`src/rtl/alu_core.sv`:
```
// Registered integer ALU for the execute stage: add, subtract, bitwise logic and right shifts.
// Function codes follow the MIPS R-type funct field; results appear one cycle after sampling.
module alu_core #(
    parameter int unsigned N_BITS = 8,
    parameter int unsigned N_OP   = 6
) (
    input  logic              clk,
    input  logic              rst_n,
    input  logic [N_BITS-1:0] a,
    input  logic [N_BITS-1:0] b,
    input  logic [N_OP-1:0]   op,
    output logic [N_BITS-1:0] rdo,
    output logic              carry,
    output logic              zero
);

    localparam logic [N_OP-1:0] OpAdd = N_OP'(6'b100000);
    localparam logic [N_OP-1:0] OpSub = N_OP'(6'b100010);
    localparam logic [N_OP-1:0] OpAnd = N_OP'(6'b100100);
    localparam logic [N_OP-1:0] OpOr  = N_OP'(6'b100101);
    localparam logic [N_OP-1:0] OpXor = N_OP'(6'b100110);
    localparam logic [N_OP-1:0] OpNor = N_OP'(6'b100111);
    localparam logic [N_OP-1:0] OpSrl = N_OP'(6'b000010);
    localparam logic [N_OP-1:0] OpSra = N_OP'(6'b000011);

    localparam logic [N_BITS:0] ShiftLimit = (N_BITS + 1)'(N_BITS);

    logic [N_BITS:0]   sum_ext;
    logic [N_BITS:0]   diff_ext;
    logic              shift_overflow;
    logic [N_BITS-1:0] srl_res;
    logic [N_BITS-1:0] sra_res;

    logic [N_BITS-1:0] rdo_d, rdo_q;
    logic              carry_d, carry_q;
    logic              zero_d, zero_q;

    // Both operands are zero-extended, so the top bit is carry-out for ADD and borrow for SUB.
    assign sum_ext  = {1'b0, a} + {1'b0, b};
    assign diff_ext = {1'b0, a} - {1'b0, b};

    assign shift_overflow = ({1'b0, b} >= ShiftLimit);

    always_comb begin
        srl_res = '0;
        sra_res = {N_BITS{a[N_BITS-1]}};
        if (!shift_overflow) begin
            srl_res = a >> b;
            sra_res = N_BITS'($signed(a) >>> b);
        end
    end

    always_comb begin
        rdo_d   = '0;
        carry_d = 1'b0;
        case (op)
            OpAdd: begin
                rdo_d   = sum_ext[N_BITS-1:0];
                carry_d = sum_ext[N_BITS];
            end
            OpSub: begin
                rdo_d   = diff_ext[N_BITS-1:0];
                carry_d = diff_ext[N_BITS];
            end
            OpAnd:   rdo_d = a & b;
            OpOr:    rdo_d = a | b;
            OpXor:   rdo_d = a ^ b;
            OpNor:   rdo_d = ~(a | b);
            OpSrl:   rdo_d = srl_res;
            OpSra:   rdo_d = sra_res;
            default: rdo_d = '0;
        endcase
        zero_d = (rdo_d == '0);
    end

    always_ff @(posedge clk) begin
        if (!rst_n) begin
            rdo_q   <= '0;
            carry_q <= 1'b0;
            zero_q  <= 1'b1;
        end else begin
            rdo_q   <= rdo_d;
            carry_q <= carry_d;
            zero_q  <= zero_d;
        end
    end

    assign rdo   = rdo_q;
    assign carry = carry_q;
    assign zero  = zero_q;

endmodule

```
`config.mk`:
```
export PLATFORM = asap7
export DESIGN_NAME = alu_core
export DESIGN_NICKNAME = d
export VERILOG_FILES = /design/src/rtl/alu_core.sv
export SDC_FILE = /design/constraint.sdc
export NUM_CORES = 1
export LEC_CHECK = 0
export CAP_MARGIN = 20
export CORE_MARGIN = 1
export CORE_UTILIZATION = 60
export CORNER = BC
export DETAILED_ROUTE_END_ITERATION = 12
export DONT_BUFFER_PORTS = 1
export GPL_TIMING_DRIVEN = 0
export PLACE_DENSITY = 0.8
export REMOVE_ABC_BUFFERS = 1
export SETUP_SLACK_MARGIN = 20.0
export SYNTH_ARGS = -nofsm -noshare
export SYNTH_HDL_FRONTEND = slang
export SYNTH_SLANG_ARGS = --single-unit
```
`constraint.sdc`:
```
# times in ps, capacitances in fF
create_clock -name clk -period 427 [get_ports clk]
set_input_delay 64.05 -clock clk [delete_from_list [all_inputs] [get_ports clk]]
set_output_delay 64.05 -clock clk [all_outputs]
set_load 2 [all_outputs]
```
==> impl_metrics.env, run 1 <==
export IMPL_status="completed"
export IMPL_dr_total_vias=2383
export IMPL_p_leak_nw=21.0
export IMPL_viasPerCell=7.69
export IMPL_worst_endpoint_required_ps=448
export IMPL_crit_chain="INVx1 -> AND2x2 -> FAx1 -> INVx1 -> FAx1 -> MAJx2 -> MAJx2 -> MAJx2 -> MAJx2 -> XNOR2x2 -> AOI221x1 -> AO31x2"
export IMPL_multi_input_area_um2=24.4
export IMPL_maxCapViolCount=0
export IMPL_yosysWarningCount=1
export IMPL_setup_viol=0
export IMPL_crit_path_top_delay_cell="FAx1"
export IMPL_numCtsBuffers=3
export IMPL_port_buffers=0
export IMPL_drt_iter0_drc=110
export IMPL_final_util_pct=61.4
export IMPL_cp_slowest_stage_delay_ps=26
export IMPL_cts_tree="done"
export IMPL_cts_clk_slew_worst_paths_ps=12
export IMPL_grt_pass1_wl_um=958
export IMPL_tightest_slew_ps=66.0
export IMPL_layout_drive_gt1_share_pct=38.0
export IMPL_grt_ovfl_total=0
export IMPL_mostFrequentLayoutCell="INVx1"
export IMPL_grt_max_degree=27
export IMPL_gp_congestion=0.510
export IMPL_core_area_um2=50.0
export IMPL_cpMostUsedCell="MAJx2"
export IMPL_total_power_uw=131
export IMPL_endpoint_kind="flip-flop"
export IMPL_synth_avg_cell_area_um2=0.112
export IMPL_htree_levels=1
export IMPL_path_delay_family="adder cells"
export IMPL_grt_usage_pct=8.61
export IMPL_post_cts_resized=0
export IMPL_drtAntennaViolNets=0
export IMPL_ios=34
export IMPL_cts_root_buffer="BUFx2"
export IMPL_hp_class="input pin to flip-flop"
export IMPL_whs_path_depth=2
export IMPL_cts_sinks=10
export IMPL_finalCritPeriodShare_pct=63.8
export IMPL_syn_to_final_growth_pct=-0.613
export IMPL_dieWidth_um=9.18
export IMPL_synth_area_um2=30.9
export IMPL_wirelength_um=598
export IMPL_crit_fanout=4
export IMPL_tns_ps=0
export IMPL_cp_num_buf_inv=2
export IMPL_fmax_mhz=3670
export IMPL_dp_final_hpwl_um=476
export IMPL_cts_buffer_depth=2
export IMPL_stdcell_area_um2=30.7
export IMPL_antenna_cells=0
export IMPL_period_minus_slack_ps=272
export IMPL_fillers=288
export IMPL_cp_arrival_ps=294
export IMPL_wl_per_cell_um=1.93
export IMPL_postCtsHoldBufs=0
export IMPL_powerDensity_nw_per_um2=4280
export IMPL_drc=0
export IMPL_grt_pass1_vias=2132
export IMPL_rows=26
export IMPL_crit_type="input pin to flip-flop"
export IMPL_min_delay_start="a[0]"
export IMPL_rsz0062_at_grt="false"
export IMPL_ys_seq_elements=10
export IMPL_report_final_slew_viol_count=0
export IMPL_synth_cell_type_count=37
export IMPL_whs_endpoint="rdo[0]$_SDFF_PN0_"
export IMPL_worstSetupStartpointType="input pin"
export IMPL_dieArea_um2=84.2
export IMPL_syn_inst=276
export IMPL_seq_area_um2=2.92
export IMPL_initial_core_util_pct=61.7
export IMPL_cts_setup_buffers=0
export IMPL_ir_drop_mv=0.580
export IMPL_layout_common_cells="38 x INVx1, 22 x OA211x2, 19 x MAJx2, 19 x NOR2x1, 19 x XNOR2x2"
export IMPL_nNetsFinal=287
export IMPL_die_h_um=9.18
export IMPL_postPlaceCellArea_um2=30.5
export IMPL_first_pass_iters=4
export IMPL_hold_viol_final=0
export IMPL_max_slew_margin_pct=79.4
export IMPL_yosysSeqAreaShare_pct=9.44
[layout make-up]
type / instances / share of cell area (%)
multi-input cells: 207 / 79.4
inverters: 38 / 5.41
clock buffers: 3 / 0.712
flip-flops and latches: 10 / 9.50
well taps: 52 / 4.94
[through the flow]
stage	std cells	hold WS, ps	worst slack [ps]
6_report	310	39.5	155
5_1_grt	310	38.1	150
4_1_cts	310	39.1	157
3_5_place_dp	307	70.4	120
3_3_place_gp	307	70.5	121
2_1_floorplan	255	68.3	134
[worst max-delay path by stage]
| stage | cells after the start | end | startpoint | slack, ps |
|---|---|---|---|---|
| after floorplan | 12 | zero$_SDFF_PN1_ | a[0] | 134 |
| after global placement | 12 | zero$_SDFF_PN1_ | a[0] | 121 |
| after detailed placement | 12 | zero$_SDFF_PN1_ | a[0] | 120 |
| after CTS | 12 | zero$_SDFF_PN1_ | a[0] | 157 |
| after global routing | 12 | zero$_SDFF_PN1_ | a[0] | 150 |
| final | 12 | zero$_SDFF_PN1_ | a[0] | 155 |
[per-layer routing]
metal / wire, µm / global-route usage, % / up-vias
M6: 0 / 0 / 0
M1: - / - / 930
M4: 59 / 1.92 / 23
M7: 0 / 0 / -
M3: 300 / 17.5 / 136
M2: 207 / 18.7 / 1294
M5: 30 / 3.30 / 0
[registers in the layout, indices dropped and copies added (netlist names)]
| register | flops |
|---|---|
| zero | 1 |
| carry | 1 |
| rdo | 8 |
[report_power, final]
group / total [mW] / internal [mW] / leakage [nW] / switching [mW]
clock network: 0.0204 / 0.00945 / 0.130 / 0.0110
logic: 0.0735 / 0.0434 / 19.2 / 0.0301
registers: 0.0375 / 0.0372 / 1.62 / 0.000302
total: 0.131 / 0.0900 / 21.0 / 0.0414
[kinds of logic after synthesis]
kind of cell	synth area share [%]
adders and majority gates	10.1
DFF	9.44
buffers and inverters	11.6
and+or+nand+nor	28.1
AOI/OAI and AO/OA	27.8
xor gates and xnor gates	13.0
[cells in the mapped netlist]
cell,instances,area (µm²)
XNOR2x2,19,3.05
OR4x1,4,0.408
BUFx4f,1,0.117
NAND2x1,11,0.962
AO32x1,4,0.467
NAND3x1,1,0.160
AOI21x1,6,0.700
OR3x1,15,1.31
OAI21x1,7,0.816
OR2x2,5,0.437
XOR2x2,6,0.962
AO221x1,1,0.146
BUFx3,4,0.350
AO21x1,12,1.05
OA31x2,1,0.219
OA21x2,3,0.306
AND2x2,15,1.31
FAx1,3,0.612
OR4x2,1,0.117
AOI221x1,4,0.816
AOI22x1,2,0.292
BUFx6f,4,0.583
AO31x2,1,0.233
OR2x6,1,0.175
AND5x1,3,0.350
AO211x2,2,0.467
BUFx2,12,0.875
AND3x1,4,0.350
OR5x1,3,0.350
MAJx2,19,2.49
NOR2x1,19,1.66
INVx1,38,1.66
OA211x2,22,2.57
DFFHQNx1,10,2.92
AOI211x1,3,0.525
AND4x1,9,0.919
NOR3x1,1,0.160
Power figures use the tool's default switching activity.
==> run 2: changes to the inputs <==
Settings changed: CORE_UTILIZATION 60 to 58, PLACE_DENSITY 0.8 to 0.81.
Clock period 427 ps to 250 ps, I/O delays scaled along.
==> run 2 against run 1 <==
Net effect: clock-buffer cell count unchanged; routed wire length up 0.50%; largest cell class unchanged; die area up 2.7%; setup slack worse by 130 ps; critical endpoint unchanged; utilization up 0.43 points; critical path depth down 1; flip-flop and latch count unchanged; power up 74%; non-clock buffer count up 5; worst hold slack worse by 26 ps; global-route usage down 0.20 points.
==> impl_metrics.env, run 2 (synthesis gave the netlist of run 1 again) <==
export IMPL_layout_common_cells="35 x INVx1, 22 x OA211x2, 19 x MAJx2, 19 x NOR2x1, 19 x XNOR2x2"
export IMPL_gp_congestion=0.504
export IMPL_grt_pass1_vias=2119
export IMPL_port_buffers=0
export IMPL_endpoint_kind="flip-flop"
export IMPL_tightest_slew_ps=64.6
export IMPL_status="completed"
export IMPL_crit_path_top_delay_cell="FAx1"
export IMPL_cp_arrival_ps=249
export IMPL_fillers=285
export IMPL_ir_drop_mv=1.09
export IMPL_grt_ovfl_total=0
export IMPL_antenna_cells=0
export IMPL_worst_endpoint_required_ps=270
export IMPL_hold_viol_final=0
export IMPL_total_power_uw=228
export IMPL_wl_m2_um=204
export IMPL_dpl_worst_slack_ps=-29.1
export IMPL_cp_num_buf_inv=1
export IMPL_period_minus_slack_ps=229
export IMPL_dr_wl_m3_um=306
export IMPL_dr_total_vias=2373
export IMPL_nNetsFinal=292
export IMPL_crit_type="input pin to flip-flop"
export IMPL_crit_fanout=24
export IMPL_viasPerCell=7.53
export IMPL_grt_pass1_wl_um=961
export IMPL_post_route_worst_setup_slack_ps=21.5
export IMPL_powerDensity_nw_per_um2=7260
export IMPL_p_leak_nw=21.6
export IMPL_cpMostUsedCell="MAJx2"
export IMPL_setup_viol=0
export IMPL_rows=26
export IMPL_route_m4_wl_um=64
export IMPL_grt_max_degree=27
export IMPL_wl_per_cell_um=1.91
export IMPL_numCtsBuffers=3
export IMPL_drtAntennaViolNets=0
export IMPL_dieArea_um2=86.5
export IMPL_max_slew_margin_pct=79.8
export IMPL_fmax_mhz=4380
export IMPL_layout_drive_gt1_share_pct=40.3
export IMPL_maxCapViolCount=0
export IMPL_initial_core_util_pct=60.8
export IMPL_ios=34
export IMPL_dieWidth_um=9.30
export IMPL_cts_clk_slew_worst_paths_ps=12
export IMPL_dp_final_hpwl_um=478
export IMPL_cts_buffer_depth=2
export IMPL_cts_sinks=10
export IMPL_mostFrequentLayoutCell="INVx1"
export IMPL_crit_chain="AND2x4 -> MAJx2 -> MAJx2 -> MAJx2 -> INVx2 -> FAx1 -> AO221x1 -> AOI21x1 -> OA211x2 -> AND4x1 -> AO31x2"
export IMPL_cts_tree="done"
export IMPL_drt_iter0_drc=83
export IMPL_htree_levels=1
export IMPL_report_final_slew_viol_count=0
export IMPL_hp_class="input pin to flip-flop"
export IMPL_die_h_um=9.30
export IMPL_core_area_um2=50.8
export IMPL_drc=0
export IMPL_syn_to_final_growth_pct=1.60
export IMPL_first_pass_iters=4
export IMPL_grt_usage_pct=8.41
export IMPL_finalCritPeriodShare_pct=91.4
export IMPL_cts_root_buffer="BUFx2"
export IMPL_wirelength_um=601
export IMPL_tns_ps=0
export IMPL_worstSetupStartpointType="input pin"
export IMPL_path_delay_family="adder cells"
export IMPL_cp_slowest_stage_delay_ps=26
export IMPL_largest_reg_flops=8
export IMPL_rsz0062_at_grt="true"
export IMPL_postCtsHoldBufs=0
[run 2: changes by cell type in the layout (fill, tap and decap cells not counted), sizes merged]
cell,delta
BUF,+5
[run 2: metal layers]
layer | vias to the layer above | GRT usage, % | part of all wire, %
M1 | 940 | - | -
M2 | 1263 | 18.2 | 34
M3 | 144 | 17.9 | 51
M4 | 26 | 1.78 | 11
M5 | 0 | 2.59 | 4.3
M6 | 0 | 0 | 0
M7 | - | 0 | 0
[run 2: worst paths after layout]
check                 start                 to  slack [ps]  cells after the start
worst max-delay path   b[0]    zero$_SDFF_PN1_          21                     11
worst min-delay path   a[0]  rdo[0]$_SDFF_PN0_          14                      2
[run 2: layout make-up]
class | count | area, µm² | area share, %
Tap cell | 52 | 1.52 | 4.83
Clock buffer | 3 | 0.219 | 0.697
Inverter | 38 | 1.79 | 5.71
Multi-Input combinational cell | 207 | 24.5 | 78.1
Timing Repair Buffer | 5 | 0.437 | 1.39
Sequential cell | 10 | 2.92 | 9.29
[run 2: report_power, final]
group          switching, mW  internal [mW]
combinational         0.0526         0.0779
clock                 0.0174         0.0161
sequential          0.000513         0.0635
total                 0.0705          0.157
[run 2: through the flow]
step                std cells  area, µm²  utilization, %  hold WS, ps
global placement          307       30.5            60.0         43.9
finish                    315       31.4            61.8         13.6
detailed placement        307       30.5            60.0         43.8
global route              315       31.4            61.8         12.4
floorplan                 255       29.0               -         41.7
CTS                       312       31.0            61.1         13.1
[run 2: repair_timing]
| item | 4_1_cts | 5_1_grt |
|---|---|---|
| resized for setup | 6 | 3 |
| setup endpoints to repair | 2 | 2 |
| hold endpoints to repair | 0 | 0 |
| pin swaps | 9 | 11 |
| setup buffers | 2 | 3 |
==> run 3: changes to the inputs <==
Settings changed: HOLD_SLACK_MARGIN set to 15.0.
==> run 3 against run 2 <==
Net effect: via count barely moved; critical path type unchanged; routed wire length is 0.17% higher; largest power group unchanged; combinational power barely moved; final area rose by 0.23%; critical path depth stayed put; cell count up 0.32%; die area stayed put; global-route usage about the same.
==> impl_metrics.env, run 3 (synthesis gave the netlist of run 1 again) <==
export IMPL_ir_drop_mv=1.09
export IMPL_worstSetupStartpointType="input pin"
export IMPL_status="completed"
export IMPL_worst_endpoint_required_ps=270
export IMPL_first_pass_iters=3
export IMPL_fillers=284
export IMPL_viasPerCell=7.50
export IMPL_dr_wl_m3_um=314
export IMPL_dieWidth_um=9.30
export IMPL_mostFrequentLayoutCell="INVx1"
export IMPL_wl_per_cell_um=1.91
export IMPL_route_m4_wl_um=66
export IMPL_cts_tree="done"
export IMPL_report_final_slew_viol_count=0
export IMPL_numCtsBuffers=3
export IMPL_max_slew_margin_pct=79.9
export IMPL_postPlaceCellArea_um2=30.5
export IMPL_final_util_pct=61.9
export IMPL_drt_iter0_drc=82
export IMPL_gp_congestion=0.504
export IMPL_hp_class="input pin to flip-flop"
export IMPL_fmax_mhz=4340
export IMPL_crit_fanout=24
export IMPL_grt_max_degree=27
export IMPL_layout_drive_gt1_share_pct=40.5
export IMPL_grt_ovfl_total=0
export IMPL_endpoint_kind="flip-flop"
export IMPL_drtAntennaViolNets=0
export IMPL_layout_common_cells="35 x INVx1, 22 x OA211x2, 19 x MAJx2, 19 x NOR2x1, 19 x XNOR2x2"
export IMPL_crit_type="input pin to flip-flop"
export IMPL_hold_viol_final=0
export IMPL_dr_total_vias=2371
export IMPL_cp_arrival_ps=251
export IMPL_grt_usage_pct=8.45
export IMPL_finalCritPeriodShare_pct=92.1
export IMPL_setup_viol=0
export IMPL_initial_core_util_pct=60.8
export IMPL_dieArea_um2=86.5
export IMPL_nNetsFinal=293
export IMPL_period_minus_slack_ps=230
export IMPL_maxCapViolCount=0
export IMPL_rows=26
export IMPL_die_h_um=9.30
export IMPL_ios=34
export IMPL_rsz0062_at_grt="true"
export IMPL_wirelength_um=602
export IMPL_core_area_um2=50.8
export IMPL_total_power_uw=228
export IMPL_cts_root_buffer="BUFx2"
export IMPL_antenna_cells=0
export IMPL_seq_area_um2=2.92
export IMPL_p_leak_nw=21.7
export IMPL_powerDensity_nw_per_um2=7260
export IMPL_drc=0
export IMPL_largest_reg_flops=8
export IMPL_syn_to_final_growth_pct=1.84
export IMPL_cts_sinks=10
export IMPL_multi_input_area_um2=24.5
export IMPL_tns_ps=0
export IMPL_port_buffers=0
export IMPL_grt_pass1_vias=2147
export IMPL_wl_m2_um=197
export IMPL_dp_final_hpwl_um=478
export IMPL_cts_clk_slew_worst_paths_ps=12
export IMPL_tightest_slew_ps=64.4
export IMPL_stdcell_area_um2=31.5
export IMPL_cts_buffer_depth=2
export IMPL_htree_levels=1
export IMPL_grt_pass1_wl_um=965
## run 3: routing by layer
| metal | vias to the layer above | track usage [%] | share of wire [%] |
|---|---|---|---|
| M1 | 942 | - | - |
| M2 | 1262 | 17.9 | 33 |
| M3 | 144 | 18.3 | 52 |
| M4 | 23 | 1.78 | 11 |
| M5 | 0 | 2.55 | 3.8 |
| M6 | 0 | 0 | 0 |
| M7 | - | 0 | 0 |
## run 3: worst paths after layout
check	from	to	slack (ps)	depth (start not counted)
min	b[0]	rdo[0]$_SDFF_PN0_	18	2
max	b[0]	zero$_SDFF_PN1_	20	11
## run 3: metrics by stage
| stage | std cells | hold slack [ps] | worst slack [ps] |
|---|---|---|---|
| 2_1_floorplan | 255 | 41.7 | -16.8 |
| 3_3_place_gp | 307 | 43.9 | -27.6 |
| 3_5_place_dp | 307 | 43.8 | -29.1 |
| 4_1_cts | 313 | 15.0 | 7.43 |
| 5_1_grt | 316 | 16.1 | 16.4 |
| 6_report | 316 | 17.7 | 19.8 |
## run 3: repair_timing
action,4_1_cts,5_1_grt
endpoints found under the setup margin,2,2
pin swaps,9,11
hold endpoints to repair,1,0
setup buffers,2,3
hold buffers,1,0
resized for setup,6,3
## run 3: layout make-up
cell class	count	area share [%]
inverters	38	5.70
well taps	52	4.82
flip-flops and latches	10	9.27
repair buffers	6	1.62
multi-input cells	207	77.9
clock buffers	3	0.695
## run 3: power breakdown
part	internal [mW]	total, mW	switching (mW)
sequential	0.0635	0.0640	0.000513
clock	0.0161	0.0336	0.0174
combinational	0.0781	0.131	0.0527
## run 3: worst max-delay path, cell delays in order
cell,delay [ps]
AND2x4,13
MAJx2,20
MAJx2,23
MAJx2,21
INVx2,7
FAx1,26
AO221x1,26
AOI21x1,11
OA211x2,22
AND4x1,23
AO31x2,16
